==> src/rtl/instr_fetch_unit.sv <==
// Fetch stage: requests instruction words over req/ack, holds them in the IR for the CU,
// and picks the next PC from the CU's Jump/Branch decision when the instruction is consumed.
module instr_fetch_unit #(
    parameter int unsigned       ADDR_W   = 8,
    parameter logic [ADDR_W-1:0] RESET_PC = '0
) (
    input  logic              clk,
    input  logic              reset,
    output logic              Imem_Req,
    output logic [ADDR_W-1:0] Imem_Addr,
    input  logic              Imem_Ack,
    input  logic [31:0]       Imem_Rdata,
    output logic [31:0]       Instr,
    output logic [3:0]        Opcode,
    output logic              Instr_Valid,
    input  logic              Instr_Ready,
    input  logic              Jump,
    input  logic              Branch,
    input  logic              Branch_Taken,
    output logic [ADDR_W-1:0] PC,
    output logic [31:0]       Instr_Count
);

    typedef enum logic [1:0] {StIdle, StFetch, StIssue} stateE;

    stateE             state;
    logic [ADDR_W-1:0] pcQ;
    logic [31:0]       irQ;
    logic              reqQ;
    logic              validQ;
    logic [31:0]       countQ;

    logic [ADDR_W-1:0] branchOff;
    logic [ADDR_W-1:0] seqPc;
    logic [ADDR_W-1:0] nextPc;

    // The 16-bit offset is sign-extended to the PC width (or simply truncated if narrower).
    if (ADDR_W <= 16) begin : gOffNarrow
        assign branchOff = irQ[ADDR_W-1:0];
    end else begin : gOffWide
        assign branchOff = {{(ADDR_W - 16){irQ[15]}}, irQ[15:0]};
    end

    always_comb begin
        seqPc  = pcQ + ADDR_W'(1);
        nextPc = seqPc;
        if (Jump) begin
            nextPc = irQ[ADDR_W-1:0];
        end else if (Branch && Branch_Taken) begin
            nextPc = seqPc + branchOff;
        end
    end

    always_ff @(posedge clk) begin
        if (reset) begin
            state  <= StIdle;
            pcQ    <= RESET_PC;
            irQ    <= '0;
            reqQ   <= 1'b0;
            validQ <= 1'b0;
            countQ <= '0;
        end else begin
            case (state)
                StIdle: begin
                    state <= StFetch;
                    reqQ  <= 1'b1;
                end
                StFetch: begin
                    if (Imem_Ack) begin
                        irQ    <= Imem_Rdata;
                        reqQ   <= 1'b0;
                        validQ <= 1'b1;
                        state  <= StIssue;
                    end
                end
                StIssue: begin
                    if (Instr_Ready) begin
                        pcQ    <= nextPc;
                        countQ <= countQ + 32'd1;
                        validQ <= 1'b0;
                        reqQ   <= 1'b1;
                        state  <= StFetch;
                    end
                end
                default: begin
                    state  <= StIdle;
                    reqQ   <= 1'b0;
                    validQ <= 1'b0;
                end
            endcase
        end
    end

    assign Imem_Req    = reqQ;
    assign Imem_Addr   = pcQ;
    assign Instr       = irQ;
    assign Opcode      = irQ[31:28];
    assign Instr_Valid = validQ;
    assign PC          = pcQ;
    assign Instr_Count = countQ;

endmodule

==> config.mk <==
export PLATFORM = asap7
export DESIGN_NAME = instr_fetch_unit
export DESIGN_NICKNAME = d
export VERILOG_FILES = /design/src/rtl/instr_fetch_unit.sv
export SDC_FILE = /design/constraint.sdc
export NUM_CORES = 1
export LEC_CHECK = 0
export ABC_AREA = 1
export BUFFER_PORTS_ARGS = -buffer_cell BUFx2_ASAP7_75t_R
export CORE_MARGIN = 1.5
export CORE_UTILIZATION = 52
export CORNER = TC
export CTS_CLUSTER_DIAMETER = 8
export DETAILED_ROUTE_END_ITERATION = 7
export GPL_TIMING_DRIVEN = 1
export PLACE_DENSITY = 0.79
export SYNTH_ARGS = -nofsm -noshare
export SYNTH_HDL_FRONTEND = slang
export SYNTH_SLANG_ARGS = --single-unit
==> constraint.sdc <==
# times in ps, capacitances in fF
create_clock -name clk -period 910 [get_ports clk]
set_input_delay 45.5 -clock clk [delete_from_list [all_inputs] [get_ports clk]]
set_output_delay 45.5 -clock clk [all_outputs]
set_load 1 [all_outputs]
==> results of run 1 <==
## stage by stage
stage	util	worst slack (ps)	hold WS [ps]
2_1_floorplan	-	572.2	55.54
3_3_place_gp	0.5989	491.2	57.59
3_5_place_dp	0.5989	486.6	58.09
4_1_cts	0.6274	487.0	0.05709
5_1_grt	0.6321	463.1	6.488
6_report	0.6321	482.2	10.29
## where the power goes
group          leakage, nW  switching [mW]  total, mW  internal [mW]
registers             16.6         0.00186      0.104          0.102
logic                 56.9          0.0171     0.0346         0.0174
clock network         2.22          0.0369     0.0674         0.0305
total                 75.7          0.0559      0.206          0.150
## cells by family after synthesis
kind of cell,synth area share
XOR/XNOR,0.03512
flip-flops,0.3355
AND/OR/NAND/NOR,0.2310
buffers and inverters,0.1091
adder cells (fa/ha/maj),0.006263
AO/OA/AOI/OAI,0.2829
## tightest hold or removal path, cell delays in order
cell and delay [ps]:
BUFx2 18, OAI21x1 11, AND3x1 17
## per-layer routing
metal / track usage / up-vias / routed length, um
M7: 0 / - / 0
M6: 0 / 0 / 0
M5: 0.02707 / 0 / 52
M4: 0.04109 / 77 / 171
M3: 0.1713 / 293 / 677
M2: 0.1859 / 2617 / 527
M1: - / 2001 / -
## cell usage after synthesis
cell      instances
AND2x2           18
AND2x4            3
AND3x1           31
AND3x2            1
AND3x4            3
AND4x1            3
AND5x1            1
AO21x1           25
AO22x1            4
AOI211x1          2
AOI21x1          31
AOI221x1          1
AOI22x1           3
BUFx2            31
BUFx5             1
BUFx6f            1
DFFHQNx1         75
FAx1              2
INVx1            83
INVx2             9
INVx3             6
NAND2x1          16
NAND2x2           6
NAND3x1           3
NAND3x2           1
NOR2x1           40
NOR2x2            6
NOR3x1            4
NOR3x2            1
OA211x2           3
OA21x2           85
OAI21x1          18
OR3x1             6
OR4x1             2
OR5x1             1
XNOR2x2           2
XOR2x1            3
XOR2x2            9
## flip-flops by register name (all words and copies together), names as in the netlist
signal,flops
Imem_Addr,8
Instr,32
Instr_Count,32
Instr_Valid,1
state,2
## placed cells by master, fill, tap and decap left out, types with 6 or more instances in the layout
cell | synthesis | layout
DFFHQNx1 | 75 | 75
AOI21x1 | 31 | 31
OA21x2 | 85 | 85
INVx2 | 9 | 10
NOR2x1 | 40 | 40
AO21x1 | 25 | 25
INVx1 | 83 | 82
OR3x1 | 6 | 6
NAND2x1 | 16 | 16
BUFx2 | 31 | 157
NOR2x2 | 6 | 6
XOR2x2 | 9 | 9
INVx3 | 6 | 7
AND2x2 | 18 | 18
NAND2x2 | 6 | 6
BUFx4 | 0 | 9
AND3x1 | 31 | 31
OAI21x1 | 18 | 18
## worst paths after layout
check                               start                            to  slack [ps]
max                 state[1]$_SDFFE_PP0P_        Instr[19]$_SDFFE_PP0P_         482
min                           Instr_Ready         state[1]$_SDFFE_PP0P_          10
max reg2reg         state[1]$_SDFFE_PP0P_        Instr[19]$_SDFFE_PP0P_         482
min reg2reg  Instr_Count[29]$_SDFFE_PP0P_  Instr_Count[29]$_SDFFE_PP0P_          59
## final cells by class
| class | count | share of cell area |
|---|---|---|
| multi-input combinational | 334 | 0.4628 |
| tap | 82 | 0.03057 |
| sequential | 75 | 0.2796 |
| inverter | 98 | 0.05890 |
| clock buffer | 12 | 0.01789 |
| timing repair buffer | 156 | 0.1454 |
| clock inverter | 4 | 0.004846 |
## timing repair
action | in CTS | in global routing
hold endpoints to repair | 24 | 8
setup endpoints to repair | 0 | 0
hold buffers | 24 | 8
setup buffers | 0 | 0
==> results.ini, run 1 <==
[run_status]
status = finished, final reports clean

[synth]
yosysSeqAreaShare = 0.3355
syn_area_um2 = 65.19
synth_cell_types = 38
synth_seq_cells = 75
synth_top_area_cell = DFFHQNx1
synth_top_area_share = 0.3355
avgSynthCellArea_um2 = 0.1207
syn_inst = 540
synth_nets = 581
yosysWarningCount = 1
ys_top_cells_by_area = DFFHQNx1, OA21x2, INVx1, AOI21x1, NOR2x1

[place]
port_buffers = 124
placed_cell_area_um2 = 74.11
gp_congestion = 0.5612
dp_hpwl_um = 1089
dp.cells = 713

[min_path]
whs_path_depth = 3
min_path_type = in2reg

[timing]
report.final.slew_viol_count = 0
rsz0062_at_grt = false
relSlewSlack = 0.2441
worst_slew_pin_slew_ps = 241.9
finalSetupTns_ps = 0
fin_crit_sh = 0.4701
finalHoldViolCount = 0
setup_viol = 0
skew_ps = 4.297
max_freq_mhz = 2337
period_needed_ps = 427.8

[clock_tree]
clock_path_buffers = 2
numClockSinks = 75
htreeDepth = 3
cts_resized = 0
cts-root-buf = BUFx4
numCtsBuffers = 9
clk_latency_ps = 65
cts_tree = built
path_clk_slew_ps = 26

[final_layout]
num-fill-cells = 634
synthToLayoutAreaGrowth_pct = 20.00
final_cells = 761
final-seq-area_um2 = 21.87
stdcell_area_um2 = 78.22
multiInputGateArea_um2 = 36.20
antenna_cells = 0
drive_gt1_frac = 0.4801
nets = 715

[setup_path]
worst_setup_path_end_kind = flop
cp.required_ps = 962
crit_family = buffers and inverters
path_class = reg2reg
cp_max_fo = 34
cp-start-kind = flop
cp_slowest_stage_delay_ps = 162
path_depth = 4
cp_num_buf_inv = 2
crit_chain = INVx3, NOR2x1, INVx1, OA21x2
cp.arrival_ps = 480
cp_slowest_cell = INVx1
reg2regPathDepth = 4

[detailed_routing]
vias = 4988
dr.pass1.iters = 4
drc = 0
finalWirelength_um = 1429
drt_iter0_drc = 94
wl_per_cell_um = 1.878
viasPerCell = 6.555
antenna_left = 0

[flow_run]
max-cap-violations = 0

[global_routing]
grt_use_total = 0.08684
grt_pass1_wl_um = 2239
grt_remaining_overflow = 0
grt_max_degree = 55
grt_pass1_vias = 4755

[floorplan]
die_w_um = 14.20
coreArea_um2 = 123.7
rows = 41
dieArea_um2 = 201.5
io_pins = 125
start_util = 0.5268
die_y_um = 14.20

[pwr]
totalPowerFinal_mw = 0.2063
p_per_area_nw_per_um2 = 2637
p_leak_nw = 75.73
vdd_ir_drop_max_mv = 1.499

(Power assumes the default switching activity.)
==> run 2, diff against run 1 <==
--- a/config.mk
+++ b/config.mk
@@ -8,7 +8,7 @@
 export ABC_AREA = 1
 export BUFFER_PORTS_ARGS = -buffer_cell BUFx2_ASAP7_75t_R
 export CORE_MARGIN = 1.5
-export CORE_UTILIZATION = 52
+export CORE_UTILIZATION = 50
 export CORNER = TC
 export CTS_CLUSTER_DIAMETER = 8
 export DETAILED_ROUTE_END_ITERATION = 7
==> constraint.sdc (replaced) <==
# times in ps, capacitances in fF
create_clock -name clk -period 380 [get_ports clk]
set_input_delay 19 -clock clk [delete_from_list [all_inputs] [get_ports clk]]
set_output_delay 19 -clock clk [all_outputs]
set_load 1 [all_outputs]
==> run 2 against run 1 <==
- die area up 3.2%
- largest power group unchanged
- via count up 4.9%
- clock power rose to 2.6 times the previous value
==> results.ini, run 2 (synthesized netlist as in run 1, its figures left out) <==
[run_status]
status = finished, final reports clean  ; unchanged

[floorplan]
coreArea_um2 = 126.1  ; was 123.7 um2
start_util = 0.5168  ; was 0.5268
rows = 41  ; unchanged
io_pins = 125  ; unchanged
dieArea_um2 = 207.9  ; was 201.5 um2
die_y_um = 14.42  ; was 14.20 um
die_w_um = 14.42  ; was 14.20 um

[pwr]
vdd_ir_drop_max_mv = 3.661  ; was 1.499 mV
p_per_area_nw_per_um2 = 6305  ; was 2637 nW/um2
totalPowerFinal_mw = 0.5133  ; was 0.2063 mW
p_leak_nw = 79.22  ; was 75.73 nW

[setup_path]
crit_family = adder cells  ; was buffers and inverters
crit_chain = XNOR2x2, FAx1, FAx1, INVx1, NAND3x1, AOI21x1, XOR2x2, AOI21x1, OA21x2  ; was INVx3, NOR2x1, INVx1, OA21x2
path_depth = 9  ; was 4
cp_slowest_stage_delay_ps = 70  ; was 162 ps
worst_setup_path_end_kind = flop  ; unchanged
cp_slowest_cell = DFFHQNx1  ; was INVx1
reg2regPathDepth = 9  ; was 4
cp.arrival_ps = 395  ; was 480 ps
cp_num_buf_inv = 1  ; was 2
path_class = reg2reg  ; unchanged
cp-start-kind = flop  ; unchanged
r2r-end = Imem_Addr[5]$_SDFFE_PP0P_  ; was Instr[19]$_SDFFE_PP0P_
timing.rr.start = Imem_Addr[1]$_SDFFE_PP0P_  ; was state[1]$_SDFFE_PP0P_
rrSetupSlack_ps = 37  ; was 482 ps
cp.required_ps = 432  ; was 962 ps
cp_max_fo = 3  ; was 34

[final_layout]
drive_gt1_frac = 0.5097  ; was 0.4801
stdcell_area_um2 = 81.41  ; was 78.22 um2
nets = 756  ; was 715
antenna_cells = 0  ; unchanged
num-fill-cells = 635  ; was 634
final-seq-area_um2 = 21.87  ; unchanged
synthToLayoutAreaGrowth_pct = 24.89  ; was 20.00%
final_cell_mix = BUFx2, OA21x2, INVx1, DFFHQNx1, NOR2x1  ; unchanged
layout_commonest_cell = BUFx2  ; unchanged
final_cells = 802  ; was 761
multiInputGateArea_um2 = 36.20  ; unchanged

[detailed_routing]
antenna_left = 0  ; unchanged
vias = 5230  ; was 4988
drt_iter0_drc = 104  ; was 94
finalWirelength_um = 1521  ; was 1429 um
dr.pass1.iters = 4  ; unchanged
wl_per_cell_um = 1.897  ; was 1.878 um
drc = 0  ; unchanged
viasPerCell = 6.521  ; was 6.555

[clock_tree]
numClockSinks = 75  ; unchanged
cts-root-buf = BUFx4  ; unchanged
clk_latency_ps = 65  ; about the same
path_clk_slew_ps = 26  ; about the same
cts_resized = 0  ; unchanged
cts_setup_buffers = 0  ; unchanged
clock_path_buffers = 2  ; unchanged
numCtsBuffers = 9  ; unchanged
cts_tree = built  ; unchanged
htreeDepth = 3  ; unchanged

[global_routing]
grt_remaining_overflow = 0  ; unchanged
grt_pass1_vias = 5100  ; was 4755
grt_max_degree = 55  ; unchanged
grt_pass1_wl_um = 2434  ; was 2239 um
grt_use_total = 0.08941  ; was 0.08684

[timing]
finalSetupTns_ps = 0  ; unchanged
setup_slack_ps = 37.07  ; was 482.2 ps
relSlewSlack = 0.2883  ; was 0.2441
rsz0062_at_grt = false  ; unchanged
worst_slew_pin_slew_ps = 227.8  ; was 241.9 ps
period_needed_ps = 342.9  ; was 427.8 ps
fin_crit_sh = 0.9024  ; was 0.4701
report.final.slew_viol_count = 0  ; unchanged
max_freq_mhz = 2916  ; was 2337 MHz
finalHoldViolCount = 0  ; unchanged
skew_ps = 4.075  ; was 4.297 ps
setup_viol = 0  ; unchanged

[place]
gp_congestion = 0.5667  ; was 0.5612
port_buffers = 124  ; unchanged
placed_cell_area_um2 = 74.55  ; was 74.11 um2
dp.cells = 718  ; was 713
dp_hpwl_um = 1118  ; was 1089 um
post-place-ws_ps = 34.97  ; was 486.6 ps

[min_path]
holdCritStartpoint = Imem_Rdata[4]  ; was Instr_Ready
min_path_type = in2reg  ; unchanged
min_to = Instr[4]$_SDFFE_PP0P_  ; was state[1]$_SDFFE_PP0P_
whs_path_depth = 4  ; was 3

[flow_run]
max-cap-violations = 0  ; unchanged

run 2: changes by cell type in the layout (fill, tap and decap cells not counted), sizes merged:
cell	before	now
BUF	168	209
run 2: per-layer routing:
layer	up-vias	routed length (um)	part of all wire	global-route usage
M1	2084	-	-	-
M2	2746	538	0.35	0.1843
M3	320	739	0.49	0.1801
M4	80	190	0.12	0.04584
M5	0	53	0.035	0.02642
M6	0	0	0	0
M7	-	0	0	0
run 2: how the worst max path moves through the flow:
| stage | start | end | slack (ps) |
|---|---|---|---|
| floorplan | Imem_Addr[0]$_SDFFE_PP0P_ | Imem_Addr[5]$_SDFFE_PP0P_ | 42 |
| CTS | Imem_Addr[1]$_SDFFE_PP0P_ | Imem_Addr[5]$_SDFFE_PP0P_ | 37 |
| global route | Imem_Addr[1]$_SDFFE_PP0P_ | Imem_Addr[5]$_SDFFE_PP0P_ | 20 |
| detailed placement | Imem_Addr[1]$_SDFFE_PP0P_ | Imem_Addr[5]$_SDFFE_PP0P_ | 35 |
| global placement | Imem_Addr[1]$_SDFFE_PP0P_ | Imem_Addr[5]$_SDFFE_PP0P_ | 39 |
| finish | Imem_Addr[1]$_SDFFE_PP0P_ | Imem_Addr[5]$_SDFFE_PP0P_ | 37 |
run 2: final cells by class:
| type | count | area share |
|---|---|---|
| Inverter | 98 | 0.05659 |
| Clock inverter | 4 | 0.004477 |
| Clock buffer | 12 | 0.01898 |
| Multi-Input combinational cell | 334 | 0.4447 |
| Sequential cell | 75 | 0.2686 |
| Tap cell | 82 | 0.02937 |
| Timing Repair Buffer | 197 | 0.1773 |
run 2: what timing repair did:
| action | 4_1_cts | 5_1_grt |
|---|---|---|
| setup endpoints to repair | 0 | 0 |
| hold buffers | 68 | 0 |
| hold endpoints to repair | 34 | 0 |
run 2: metrics by stage:
stage	hold WS, ps	utilization
after floorplan	29.84	-
after global placement	46.30	0.5910
after detailed placement	46.45	0.5910
after CTS	6.524	0.6455
after global routing	3.502	0.6455
final	8.275	0.6455
run 2: tightest hold or removal path: stages:
cell and delay [ps]:
BUFx2 15, BUFx2 17, BUFx2 17, OA21x2 22
run 2: power breakdown:
part	switching (mW)	internal, mW	leakage [nW]
logic	0.0437	0.0473	60.2
clock network	0.0909	0.0818	2.43
registers	0.00437	0.245	16.6
==> run 3, diff against run 2 <==
--- a/config.mk
+++ b/config.mk
@@ -13,7 +13,7 @@
 export CTS_CLUSTER_DIAMETER = 8
 export DETAILED_ROUTE_END_ITERATION = 7
 export GPL_TIMING_DRIVEN = 1
-export PLACE_DENSITY = 0.79
+export PLACE_DENSITY = 0.86
 export SYNTH_ARGS = -nofsm -noshare
 export SYNTH_HDL_FRONTEND = slang
 export SYNTH_SLANG_ARGS = --single-unit
==> run 3 against run 2 <==
- fmax is 0.67% lower
- design area is 1.1% higher
- sequential share of layout area shrank 0.30 points
- global-route usage rose by 0.35 points
- critical endpoint unchanged
- highest routed layer unchanged
- die area did not move
- clock-buffer cell count is 3 higher
- critical path depth unchanged
- largest cell class unchanged
==> results.ini, run 3 (synthesized netlist as in run 1, its figures left out) <==
[place]
gp_congestion = 0.5498  ; was 0.5667
post-place-ws_ps = 35.01  ; was 34.97 ps
dp_hpwl_um = 1117  ; was 1118 um
port_buffers = 124  ; unchanged
placed_cell_area_um2 = 74.52  ; was 74.55 um2

[setup_path]
cp_slowest_stage_delay_ps = 70  ; about the same
timing.rr.start = Imem_Addr[1]$_SDFFE_PP0P_  ; unchanged
crit_family = adder cells  ; unchanged
rrSetupSlack_ps = 35  ; was 37 ps
cp_num_buf_inv = 1  ; unchanged
cp_max_fo = 3  ; unchanged
cp.arrival_ps = 399  ; was 395 ps
crit_chain = XNOR2x2, FAx1, FAx1, INVx1, NAND3x1, AOI21x1, XOR2x2, AOI21x1, OA21x2  ; unchanged
cp-start-kind = flop  ; unchanged
reg2regPathDepth = 9  ; unchanged
worst_setup_path_end_kind = flop  ; unchanged
r2r-end = Imem_Addr[5]$_SDFFE_PP0P_  ; unchanged
cp.required_ps = 433  ; was 432 ps
path_class = reg2reg  ; unchanged
cp_slowest_cell = DFFHQNx1  ; unchanged

[global_routing]
grt_max_degree = 55  ; unchanged
grt_pass1_wl_um = 2514  ; was 2434 um
grt_use_total = 0.09292  ; was 0.08941
grt_pass1_vias = 5188  ; was 5100
grt_remaining_overflow = 0  ; unchanged

[final_layout]
layout_commonest_cell = BUFx2  ; unchanged
antenna_cells = 0  ; unchanged
stdcell_area_um2 = 82.33  ; was 81.41 um2
final_cell_mix = BUFx2, OA21x2, INVx1, DFFHQNx1, NOR2x1  ; unchanged
nets = 755  ; was 756
synthToLayoutAreaGrowth_pct = 26.30  ; was 24.89%
drive_gt1_frac = 0.5090  ; was 0.5097

[timing]
report.final.slew_viol_count = 0  ; unchanged
rsz0062_at_grt = false  ; unchanged
max_freq_mhz = 2897  ; was 2916 MHz
skew_ps = 4.334  ; was 4.075 ps
timing.hold.ws_ps = 7.538  ; was 8.275 ps
period_needed_ps = 345.2  ; was 342.9 ps
finalHoldViolCount = 0  ; unchanged
worst_slew_pin_slew_ps = 207.0  ; was 227.8 ps
finalSetupTns_ps = 0  ; unchanged
setup_viol = 0  ; unchanged
fin_crit_sh = 0.9085  ; was 0.9024
setup_slack_ps = 34.77  ; was 37.07 ps
relSlewSlack = 0.3531  ; was 0.2883

[clock_tree]
clk_latency_ps = 66  ; was 65 ps
numCtsBuffers = 9  ; unchanged
cts_setup_buffers = 0  ; unchanged
htreeDepth = 3  ; unchanged
cts_tree = built  ; unchanged
path_clk_slew_ps = 26  ; about the same
cts-root-buf = BUFx4  ; unchanged
numClockSinks = 75  ; unchanged
clock_path_buffers = 2  ; unchanged

[pwr]
p_switching_mw = 0.1382  ; was 0.1389 mW
pwr-share-seq = 0.431  ; was 0.486
p_sw_frac = 0.2384  ; was 0.2707
internal_power_mw = 0.4415  ; was 0.3743 mW
combPwrFrac = 0.158  ; was 0.177
p_per_area_nw_per_um2 = 7043  ; was 6305 nW/um2
clkPwrFrac = 0.411  ; was 0.336
p_leak_nw = 80.93  ; was 79.22 nW
vdd_ir_drop_max_mv = 2.374  ; was 3.661 mV

[detailed_routing]
vias = 5341  ; was 5230
drc = 0  ; unchanged
wl_m3_um = 792  ; was 739 um
wl_m4_um = 183  ; was 190 um
antenna_left = 0  ; unchanged
drt_iter0_drc = 115  ; was 104
wl_m2_um = 529  ; was 538 um
viasPerCell = 6.668  ; was 6.521
finalWirelength_um = 1574  ; was 1521 um
top_layer = M5  ; unchanged
wl_per_cell_um = 1.965  ; was 1.897 um
dr.pass1.iters = 4  ; unchanged

[floorplan]
coreArea_um2 = 126.1  ; unchanged
io_pins = 125  ; unchanged
rows = 41  ; unchanged
dieArea_um2 = 207.9  ; unchanged
die_y_um = 14.42  ; unchanged
start_util = 0.5168  ; unchanged
die_w_um = 14.42  ; unchanged

[min_path]
min_path_type = in2reg  ; unchanged
holdCritStartpoint = Imem_Rdata[17]  ; was Imem_Rdata[4]
min_to = Instr[17]$_SDFFE_PP0P_  ; was Instr[4]$_SDFFE_PP0P_
whs_path_depth = 4  ; unchanged

[flow_run]
max-cap-violations = 0  ; unchanged

[run_status]
status = finished, final reports clean  ; unchanged

[run 3: cell count changes in the layout (fill, tap and decap cells not counted)]
cell | previous run | this run
BUFx2 | 193 | 192
INVx6 | 1 | 0
BUFx10 | 0 | 2
BUFx6f | 0 | 1
BUFx24 | 1 | 3
BUFx3 | 5 | 3
INVx3 | 8 | 6
[run 3: cell type report]
type                    count  area, um2
repair buffers            196      14.41
clock inverters             1     0.1021
multi-input cells         334      36.20
inverters                  98      4.607
clock buffers              15      2.756
well taps                  82      2.391
fillers                   613      43.80
flip-flops and latches     75      21.87
[run 3: routing by layer]
layer | up-vias | global-route usage
M2 | 2841 | 0.1824
M4 | 79 | 0.04490
M3 | 340 | 0.1927
M6 | 0 | 0
M5 | 0 | 0.03327
M1 | 2081 | -
M7 | - | 0
[run 3: power by group through the flow]
| stage | clock [mW] | sequential [mW] | combinational (mW) |
|---|---|---|---|
| 2_1_floorplan | 0 | 0.259 | 0.0569 |
| 3_3_place_gp | 0 | 0.259 | 0.0772 |
| 3_5_place_dp | 0 | 0.260 | 0.0782 |
| 4_1_cts | 0.239 | 0.250 | 0.0902 |
| 5_1_grt | 0.247 | 0.250 | 0.0957 |
| 6_report | 0.238 | 0.250 | 0.0918 |
[run 3: worst max path at each step]
stage                                 to  slack (ps)                      start  depth (start not counted)
6_report       Imem_Addr[5]$_SDFFE_PP0P_          35  Imem_Addr[1]$_SDFFE_PP0P_                          9
5_1_grt        Imem_Addr[5]$_SDFFE_PP0P_          20  Imem_Addr[1]$_SDFFE_PP0P_                          9
4_1_cts        Imem_Addr[5]$_SDFFE_PP0P_          35  Imem_Addr[1]$_SDFFE_PP0P_                          9
3_5_place_dp   Imem_Addr[5]$_SDFFE_PP0P_          35  Imem_Addr[1]$_SDFFE_PP0P_                          9
3_3_place_gp   Imem_Addr[5]$_SDFFE_PP0P_          38  Imem_Addr[1]$_SDFFE_PP0P_                          9
2_1_floorplan  Imem_Addr[5]$_SDFFE_PP0P_          42  Imem_Addr[0]$_SDFFE_PP0P_                          9
[run 3: worst min-delay path, cell delays in order]
cell and delay, ps:
BUFx2 15, BUFx2 17, BUFx2 17, OA21x2 22
[run 3: timing repair]
action,CTS,global route
hold buffers,68,0
gates resized for setup,0,0
endpoints found under the hold margin,34,0
setup endpoints to repair,0,0
[run 3: stage by stage]
stage,util,power (mW),instances
finish,0.6528,0.5799,801
global route,0.6528,0.5929,801
CTS,0.6528,0.5788,801
detailed placement,0.5908,0.3378,717
global placement,0.5908,0.3367,717
floorplan,-,0.3162,540
